$ cat src/rtl/alu_result_stage_pkg.sv
// Shared CPU definitions used by the ALU result stage: data width, the ALU
// opcode enum, compare-flag encodings, the FIFO word layout and a flag
// encoding helper.
package CPU_package;

  localparam int DATA_WIDTH = 8;

  typedef enum logic [2:0] {
    ALU_AND = 3'd0,
    ALU_OR  = 3'd1,
    ALU_XOR = 3'd2,
    ALU_NOT = 3'd3,
    ALU_CPR = 3'd4
  } enum_alu_opcode_t;

  localparam logic [2:0] FLAG_EQ = 3'b100;
  localparam logic [2:0] FLAG_GT = 3'b010;
  localparam logic [2:0] FLAG_LT = 3'b001;

  typedef struct packed {
    enum_alu_opcode_t        op;
    logic [DATA_WIDTH-1:0]   data;
  } alu_result_t;

  // A compare produces exactly one of equal / greater / less.
  function automatic logic flag_is_onehot(input logic [2:0] flag);
    logic ok;
    case (flag)
      FLAG_EQ, FLAG_GT, FLAG_LT: ok = 1'b1;
      default:                   ok = 1'b0;
    endcase
    return ok;
  endfunction

endpackage

$ cat src/rtl/alu_result_stage_fifo.sv
// Generic synchronous FIFO. Full/empty are told apart by the occupancy
// counter alone; pointers wrap naturally because DEPTH is a power of two.
// Storage is not reset, only the pointers and the counter.
module alu_result_fifo #(
  parameter int  DEPTH  = 4,
  parameter type word_t = logic [7:0]
) (
  input  logic                     clk,
  input  logic                     rst_n,
  input  logic                     push,
  input  logic                     pop,
  input  word_t                    wdata,
  output word_t                    rdata,
  output logic [$clog2(DEPTH):0]   count
);

  localparam int PTR_W = $clog2(DEPTH);
  localparam logic [PTR_W-1:0] PTR_ONE   = PTR_W'(1);
  localparam logic [PTR_W:0]   CNT_ONE   = (PTR_W+1)'(1);
  localparam logic [PTR_W:0]   CNT_FULL  = (PTR_W+1)'(DEPTH);
  localparam logic [PTR_W:0]   CNT_EMPTY = (PTR_W+1)'(0);

  word_t            mem_r [DEPTH];
  logic [PTR_W-1:0] wr_ptr_r;
  logic [PTR_W-1:0] rd_ptr_r;
  logic [PTR_W:0]   count_r;
  logic             push_ok_s;
  logic             pop_ok_s;

  // Protect against overflow/underflow even if the caller misbehaves.
  assign push_ok_s = push && (count_r != CNT_FULL);
  assign pop_ok_s  = pop  && (count_r != CNT_EMPTY);

  assign rdata = mem_r[rd_ptr_r];
  assign count = count_r;

  // Storage write; contents intentionally survive reset.
  always_ff @(posedge clk) begin
    if (push_ok_s) begin
      mem_r[wr_ptr_r] <= wdata;
    end
  end

  // Pointer and occupancy bookkeeping with synchronous active-low reset.
  always_ff @(posedge clk) begin
    if (!rst_n) begin
      wr_ptr_r <= '0;
      rd_ptr_r <= '0;
      count_r  <= '0;
    end else begin
      if (push_ok_s) begin
        wr_ptr_r <= wr_ptr_r + PTR_ONE;
      end
      if (pop_ok_s) begin
        rd_ptr_r <= rd_ptr_r + PTR_ONE;
      end
      case ({push_ok_s, pop_ok_s})
        2'b10:   count_r <= count_r + CNT_ONE;
        2'b01:   count_r <= count_r - CNT_ONE;
        default: count_r <= count_r;
      endcase
    end
  end

endmodule

$ cat src/rtl/alu_result_stage.sv
// ALU result stage: splits compare results (CPR) into a status register for
// branch logic and queues every other result toward writeback.
// Optional build macro ALU_RESULT_FLAG_CHECK_EN adds flag_err and rejects
// compare flags that are not one-hot.
module alu_result_stage
  import CPU_package::*;
#(
  parameter int FIFO_DEPTH = 4
) (
  input  logic                          clk,
  input  logic                          rst_n,
  input  logic                          in_valid,
  output logic                          in_ready,
  input  enum_alu_opcode_t              in_opcode,
  input  logic [DATA_WIDTH-1:0]         in_result,
  input  logic [2:0]                    in_flag,
  output logic                          out_valid,
  input  logic                          out_ready,
  output logic [DATA_WIDTH-1:0]         out_result,
  output enum_alu_opcode_t              out_opcode,
  output logic [2:0]                    status_flag,
  output logic                          status_valid,
  output logic [$clog2(FIFO_DEPTH):0]   count
`ifdef ALU_RESULT_FLAG_CHECK_EN
  ,
  output logic                          flag_err
`endif
);

  localparam int CNT_W = $clog2(FIFO_DEPTH) + 1;
  localparam logic [CNT_W-1:0] CNT_FULL  = CNT_W'(FIFO_DEPTH);
  localparam logic [CNT_W-1:0] CNT_EMPTY = CNT_W'(0);

  logic             accept_s;
  logic             is_cpr_s;
  logic             cpr_accept_s;
  logic             push_s;
  logic             pop_s;
  logic             flag_ok_s;
  alu_result_t      wdata_s;
  alu_result_t      rdata_s;
  logic [CNT_W-1:0] count_s;
  logic [2:0]       status_flag_r;
  logic             status_valid_r;

  // Handshake: readiness depends only on occupancy, never on the opcode.
  assign in_ready     = (count_s != CNT_FULL);
  assign out_valid    = (count_s != CNT_EMPTY);
  assign accept_s     = in_valid && in_ready;
  assign is_cpr_s     = (in_opcode == ALU_CPR);
  assign cpr_accept_s = accept_s && is_cpr_s;
  assign push_s       = accept_s && !is_cpr_s;
  assign pop_s        = out_valid && out_ready;

  assign wdata_s.op   = in_opcode;
  assign wdata_s.data = in_result;

`ifdef ALU_RESULT_FLAG_CHECK_EN
  assign flag_ok_s = flag_is_onehot(in_flag);
`else
  assign flag_ok_s = 1'b1;
`endif

  alu_result_fifo #(
    .DEPTH  (FIFO_DEPTH),
    .word_t (alu_result_t)
  ) u_fifo (
    .clk   (clk),
    .rst_n (rst_n),
    .push  (push_s),
    .pop   (pop_s),
    .wdata (wdata_s),
    .rdata (rdata_s),
    .count (count_s)
  );

  // Head outputs are forced to neutral values while the queue is empty.
  assign out_result   = out_valid ? rdata_s.data : {DATA_WIDTH{1'b0}};
  assign out_opcode   = out_valid ? rdata_s.op   : ALU_AND;
  assign count        = count_s;
  assign status_flag  = status_flag_r;
  assign status_valid = status_valid_r;

  // Status register: the most recent accepted (and acceptable) compare wins.
  always_ff @(posedge clk) begin
    if (!rst_n) begin
      status_flag_r  <= 3'b000;
      status_valid_r <= 1'b0;
    end else if (cpr_accept_s && flag_ok_s) begin
      status_flag_r  <= in_flag;
      status_valid_r <= 1'b1;
    end else begin
      status_flag_r  <= status_flag_r;
      status_valid_r <= status_valid_r;
    end
  end

`ifdef ALU_RESULT_FLAG_CHECK_EN
  logic flag_err_r;

  assign flag_err = flag_err_r;

  // Sticky error for a compare whose flags are not exactly one-hot.
  always_ff @(posedge clk) begin
    if (!rst_n) begin
      flag_err_r <= 1'b0;
    end else if (cpr_accept_s && !flag_ok_s) begin
      flag_err_r <= 1'b1;
    end else begin
      flag_err_r <= flag_err_r;
    end
  end
`endif

endmodule
$ cat config.mk
export PLATFORM = asap7
export DESIGN_NAME = alu_result_stage
export DESIGN_NICKNAME = d
export VERILOG_FILES = /design/src/rtl/alu_result_stage_pkg.sv /design/src/rtl/alu_result_stage_fifo.sv /design/src/rtl/alu_result_stage.sv
export SDC_FILE = /design/constraint.sdc
export NUM_CORES = 1
export LEC_CHECK = 0
export ABC_AREA = 1
export BUFFER_PORTS_ARGS = -buffer_cell BUFx2_ASAP7_75t_R
export CORE_MARGIN = 2
export CORE_UTILIZATION = 59
export CORNER = BC
export CTS_BUF_LIST = BUFx2_ASAP7_75t_R BUFx4_ASAP7_75t_R BUFx8_ASAP7_75t_R
export DETAILED_ROUTE_END_ITERATION = 16
export PLACE_DENSITY = 0.83
export SYNTH_ARGS = -nofsm -noshare
export SYNTH_HDL_FRONTEND = slang
export SYNTH_SLANG_ARGS = --single-unit
$ cat constraint.sdc
# times in ps, capacitances in fF
create_clock -name clk -period 220 [get_ports clk]
set_input_delay 22 -clock clk [delete_from_list [all_inputs] [get_ports clk]]
set_output_delay 22 -clock clk [all_outputs]
set_load 5 [all_outputs]
==> results.cfg, run 1 <==
[synth]
syn-num-nets = 305
syn_inst = 287
synth_common_cells = 72 x AO21x1, 57 x DFFHQNx1, 55 x NOR2x1
seq_area_frac_synth = 0.442
synthDistinctLibCells = 23
synth_area_leader_cell = DFFHQNx1
synthTopCellsByArea = DFFHQNx1 44%, AO21x1 17%, NOR2x1 13%
syn_area_sq_um = 37.6
synth.avg_cell_area_sq_um = 0.131
async_flop_share = 0
yosysMostFrequentCell = AO21x1
yosys_register_bits = 57
ys.flop_type = DFFHQNx1
yosysWarnings = 1
synth_top_area_share = 0.442

[timing]
fmax_mhz = 4660
rsz0062_at_grt = no
min_period_ps = 215
hold_viol_final = 0
fin_crit_sh = 0.976
clock-skew-final_ps = 3.37
worstMarginPinSlew_ps = 79.0
fin_tns_setup_ps = 0
setup_violations = 0
slew_violations = 0
max_slew_margin = 0.753

[run_status]
outcome = finished clean

[power]
ir_worst_vdd_uv = 8020
leakage_nw = 24.7
total_power_mw = 1.94
powerDensity_nw_per_um2 = 44800

[worst_hold_path]
hp-class = in -> reg
min_from = in_result[4]

[routing]
m3_wirelength_um = 304
wl_um = 662
vias_per_cell = 6.34
drtPass1Iterations = 4
drt_iter0_markers = 49
wl_per_cell_um = 1.67
wl_m2_um = 266
drc = 0
dr_wl_m4_um = 58
ant_nets = 0
vias = 2515

[clock_tree]
cts_buffer_depth = 2
cts_made_buffers = 9
cts.htree.levels = 3
clk_pin_slew_ps = 22
clk_latency_ps = 43
root_buffer = BUFx2
cts_tree = built
clock_sinks = 57

[final_layout]
final_cells = 397
layout.nets = 355
fin_area_sq_um = 43.3
syn_to_final_growth_pct = 15.2
drive_gt1_frac = 0.314
diodes = 0

[floorplan]
die_h_um = 12.0
core_area_sq_um = 59.6
fp-row-count = 28
die_area_sq_um = 144
die_width_um = 12.0
ios = 38
start_util = 0.630

[critical_path]
timing.rr.start = u_fifo.count[1]$_SDFFE_PN0P_
critPathMaxFanout = 22
start_kind = flop
path_class = reg -> out
crit_path_end_kind = output port
arrival_ps = 193
cp_data_required_time_ps = 198

[global_route]
grt_pass1_wl_um = 1100
grt_max_degree = 23
grt.total_usage = 0.0575
grt_pass1_vias = 2412
grt_overflow_total = 0

[placed_design]
place.gp.congestion = 0.546
place_inst = 369
dp_hpwl_um = 459
placed_cell_area_sq_um = 41.0
portBuffers = 37

[job]
max-cap-violations = 0
flip-flops by register name, indices dropped and copies added, names as in the netlist, named ones only:
name and count:
u_fifo.mem_r 44, status_flag 3, u_fifo.count 3, u_fifo.rd_ptr_r 2, u_fifo.wr_ptr_r 2, status_valid 1
report_power, final:
group | total [mW] | internal (mW) | leakage, nW | switching [mW]
clock | 0.245 | 0.106 | 0.853 | 0.140
combinational | 0.878 | 0.415 | 15.0 | 0.463
sequential | 0.816 | 0.696 | 8.85 | 0.120
total | 1.94 | 1.22 | 24.7 | 0.723
worst paths after layout:
path                                                endpoint  slack, ps  depth (start not counted)
worst max-delay path                           out_result[7]          5                          6
worst min-delay path            u_fifo.mem_r[0][4]$_DFFE_PP_          6                          3
worst max register to register  u_fifo.mem_r[3][4]$_DFFE_PP_         18                          7
worst min register to register     status_valid$_SDFFE_PN0P_         47                          2
layer usage:
layer,vias to the layer above,share of wire,track usage
M1,1049,-,-
M2,1299,0.40,0.130
M3,131,0.46,0.103
M4,36,0.088,0.0197
M5,0,0.050,0.0285
M6,0,0,0
M7,-,0,0
layout make-up:
type / instances / area (sq um)
Timing Repair Buffer: 55 / 4.18
Sequential cell: 57 / 16.6
Fill cell: 321 / 16.3
Multi-Input combinational cell: 193 / 18.6
Clock buffer: 12 / 1.08
Clock inverter: 3 / 0.190
Tap cell: 56 / 1.63
Inverter: 21 / 0.933
layout by cell type, fill, tap and decap left out:
cell type | Yosys | final
XOR2x2 | 1 | 1
OAI21x1 | 5 | 5
AOI21x1 | 15 | 15
NAND2x1 | 9 | 9
OA211x2 | 3 | 3
AND3x1 | 1 | 1
AO21x1 | 72 | 72
BUFx4f | 2 | 1
NAND2x2 | 2 | 2
DFFHQNx1 | 57 | 56
BUFx3 | 2 | 4
BUFx8 | 0 | 2
DFFHQNx2 | 0 | 1
INVx2 | 1 | 3
INVx3 | 0 | 1
NOR2x2 | 3 | 4
OA21x2 | 2 | 2
AND2x2 | 3 | 3
NOR3x1 | 1 | 1
AND3x4 | 2 | 2
BUFx6f | 2 | 1
NOR2x1 | 55 | 54
BUFx2 | 10 | 59
NAND3x1 | 1 | 1
AO21x2 | 18 | 18
INVx1 | 20 | 20
timing repair:
action | CTS | global route
pin swaps | 0 | 1
gates resized for setup | 1 | 2
setup buffers | 0 | 1
endpoints found under the hold margin | 48 | 0
hold buffers | 12 | 0
setup endpoints to repair | 6 | 8
through the flow:
step           utilization  hold WS [ps]  setup slack, ps
6_report             0.727          5.59             5.26
5_1_grt              0.727          3.30            0.157
4_1_cts              0.724          4.53             4.64
2_1_floorplan            -          25.6             32.0
3_3_place_gp         0.687          41.6             18.4
3_5_place_dp         0.687          41.7             14.0
critical path: stages (launching register included):
cell      delay (ps)
DFFHQNx1          41
INVx1              9
BUFx4f            21
AO21x1            22
AO21x1            17
AOI21x1           10
BUFx2             22
cell families (layout without fill, tap and decap cells):
kind of cell | after synthesis | count (layout) | synth area share
xor+xnor | 1 | 1 | 0.00427
flops | 57 | 57 | 0.442
buf+inv | 37 | 91 | 0.0629
simple gates | 77 | 77 | 0.197
compound gates | 115 | 115 | 0.293
(Power assumes the default switching activity.)
==> run 2, diff against run 1 <==
- CORE_UTILIZATION: 59 -> 60
- PLACE_DENSITY: 0.83 -> 0.89
- SYNTH_HIERARCHICAL: default -> 1
- SYNTH_MINIMUM_KEEP_SIZE: default -> 0
==> run 2 against run 1 <==
Compared with the run above: synthesized cell count rose by 14%; clock skew decreased by 0.49 ps; first-iteration DRC count grew 59%; maximum frequency decreased by 0.88%; via count grew 21%; die area up 6.6%; critical path type unchanged; largest power group is now sequential cells.
==> results.cfg, run 2 <==
[clock_tree]
clk_latency_ps = 43
cts_setup_buffers = 0
cts_tree = built
clk_pin_slew_ps = 22
cts_buffer_depth = 2
root_buffer = BUFx2
cts_made_buffers = 9
cts.htree.levels = 3
clock_sinks = 57

[floorplan]
core_area_sq_um = 67.4
die_h_um = 12.4
ios = 38
die_width_um = 12.4
fp-row-count = 30
start_util = 0.624
die_area_sq_um = 153

[routing]
vias = 3054
vias_per_cell = 6.85
dr_wl_m4_um = 97
wl_um = 866
drt_iter0_markers = 78
wl_per_cell_um = 1.94
ant_nets = 0
drc = 0
m3_wirelength_um = 443
drtPass1Iterations = 2
wl_m2_um = 277

[synth]
yosys_register_bits = 57
seq_area_frac_synth = 0.395
syn_area_sq_um = 42.0
synth_top_area_share = 0.395
async_flop_share = 0
synth_common_cells = 90 x AO21x1, 57 x DFFHQNx1, 53 x OAI21x1
yosysWarnings = 33
ys.flop_type = DFFHQNx1
syn_inst = 326
yosysMostFrequentCell = AO21x1
synth.avg_cell_area_sq_um = 0.129
synthTopCellsByArea = DFFHQNx1 40%, AO21x1 19%, OAI21x1 15%
synthDistinctLibCells = 23
synth_area_leader_cell = DFFHQNx1
syn-num-nets = 344

[critical_path]
endpoint = out_opcode[2]
rrSetupSlack_ps = 8
timing.rr.start = u_fifo/count[0]$_SDFFE_PN0P_
start_kind = flop
path_class = reg -> out
arrival_ps = 195
reg2reg_depth = 10
crit_path_end_kind = output port
critPathMaxFanout = 22
r2r-end = u_fifo/mem_r[0][8]$_DFFE_PP_
cp_data_required_time_ps = 198

[power]
p_seq_frac = 0.446
p_sw_frac = 0.344
clkPwrFrac = 0.169
leakage_nw = 28.6
p_int_mw = 0.979
ir_worst_vdd_uv = 6840
p_comb_frac = 0.385
powerDensity_nw_per_um2 = 30400
p_sw_mw = 0.514

[timing]
fin_ws_ps = 3.36
fin_tns_setup_ps = 0
clock-skew-final_ps = 2.89
setup_violations = 0
rsz0062_at_grt = yes
fin_crit_sh = 0.985
hold_viol_final = 0
max_slew_margin = 0.807
fmax_mhz = 4620
min_period_ps = 217
worstMarginPinSlew_ps = 61.8
slew_violations = 0

[final_layout]
layout_commonest_cell = AO21x1
drive_gt1_frac = 0.308
syn_to_final_growth_pct = 16.8
fillers = 321
regMostFlops = u_fifo/mem_r
largest_reg_flops = 44
layout_common_cells = 90 x AO21x1, 55 x DFFHQNx1, 53 x OAI21x1
diodes = 0
layout.nets = 399

[worst_hold_path]
hp-class = in -> reg

[placed_design]
dpl_worst_slack_ps = 11.8
place.gp.congestion = 0.564
portBuffers = 37
dp_hpwl_um = 574

[global_route]
grt_overflow_total = 0
grt_max_degree = 25
grt_pass1_vias = 2900
grt.total_usage = 0.0686
grt_pass1_wl_um = 1360

[run_status]
outcome = finished clean

[job]
max-cap-violations = 0
-- run 2: cell count changes in the layout (fill, tap and decap cells not counted), moves of 9 or more --
cell / delta
AO21x1: +18
BUFx3: +14
AND2x4: +9
BUFx2: -10
OAI21x1: +48
AO21x2: -18
NOR2x1: -43
-- run 2: metrics by stage --
stage                util  hold WS, ps  std cells  power, mW  instance area [sq um]
global placement    0.684         36.4        417       1.22                   46.1
floorplan               -         29.1        326       1.16                   42.7
detailed placement  0.684         37.3        417       1.23                   46.1
CTS                 0.716        0.555        444       1.47                   48.3
finish              0.729         1.54        446       1.49                   49.1
global route        0.729       0.0713        446       1.53                   49.1
-- run 2: how the worst min path moves through the flow --
stage / from / to / slack [ps] / cells past startpoint
floorplan: in_flag[0] / status_flag[0]$_SDFFE_PN0P_ / 29 / 2
global placement: status_valid$_SDFFE_PN0P_ / status_valid$_SDFFE_PN0P_ / 36 / 1
detailed placement: status_valid$_SDFFE_PN0P_ / status_valid$_SDFFE_PN0P_ / 37 / 1
CTS: in_opcode[2] / u_fifo/mem_r[0][10]$_DFFE_PP_ / 0.6 / 3
global route: in_opcode[2] / u_fifo/mem_r[0][10]$_DFFE_PP_ / 0.07 / 3
finish: in_opcode[2] / u_fifo/mem_r[0][10]$_DFFE_PP_ / 2 / 3
-- run 2: cells by family after synthesis --
logic type             Yosys count  share of synthesized area
AO/OA/AOI/OAI                  155                      0.367
XOR/XNOR                         1                    0.00381
buffers and inverters           59                     0.0912
flip-flops                      57                      0.395
AND/OR/NAND/NOR                 54                      0.143
-- run 2: final cells by class --
| cell class | instances | area (sq um) | area share |
|---|---|---|---|
| flip-flops and latches | 57 | 16.7 | 0.339 |
| clock inverters | 3 | 0.175 | 0.00356 |
| inverters | 38 | 1.92 | 0.0392 |
| multi-input cells | 210 | 21.9 | 0.446 |
| clock buffers | 13 | 1.15 | 0.0235 |
| well taps | 60 | 1.75 | 0.0356 |
| repair buffers | 65 | 5.57 | 0.113 |
-- run 2: per-layer routing --
layer / vias up / share of wire / GRT usage
M3: 228 / 0.51 / 0.142
M6: 0 / 0 / 0
M7: - / 0 / 0
M2: 1587 / 0.32 / 0.142
M5: 0 / 0.053 / 0.0298
M1: 1193 / - / -
M4: 46 / 0.11 / 0.0201
-- run 2: critical path: stages (launching register included) --
cell	delay, ps
DFFHQNx1	46
BUFx6f	23
AO21x1	19
AO21x1	17
NAND2x1	10
AND2x2	15
BUFx3	16
-- run 2: power groups by stage --
stage               Sequential [mW]  Clock, mW  Combinational, mW
finish                        0.666      0.252              0.574
global route                  0.672      0.265              0.597
CTS                           0.665      0.251              0.549
detailed placement            0.682          0              0.545
global placement              0.679          0              0.536
floorplan                     0.675          0              0.486
-- run 2: what timing repair did --
action,CTS,global route
pin swaps,0,1
endpoints found under the setup margin,11,13
resized for setup,4,30
hold buffers,12,0
cloned,0,2
hold endpoints to repair,37,0
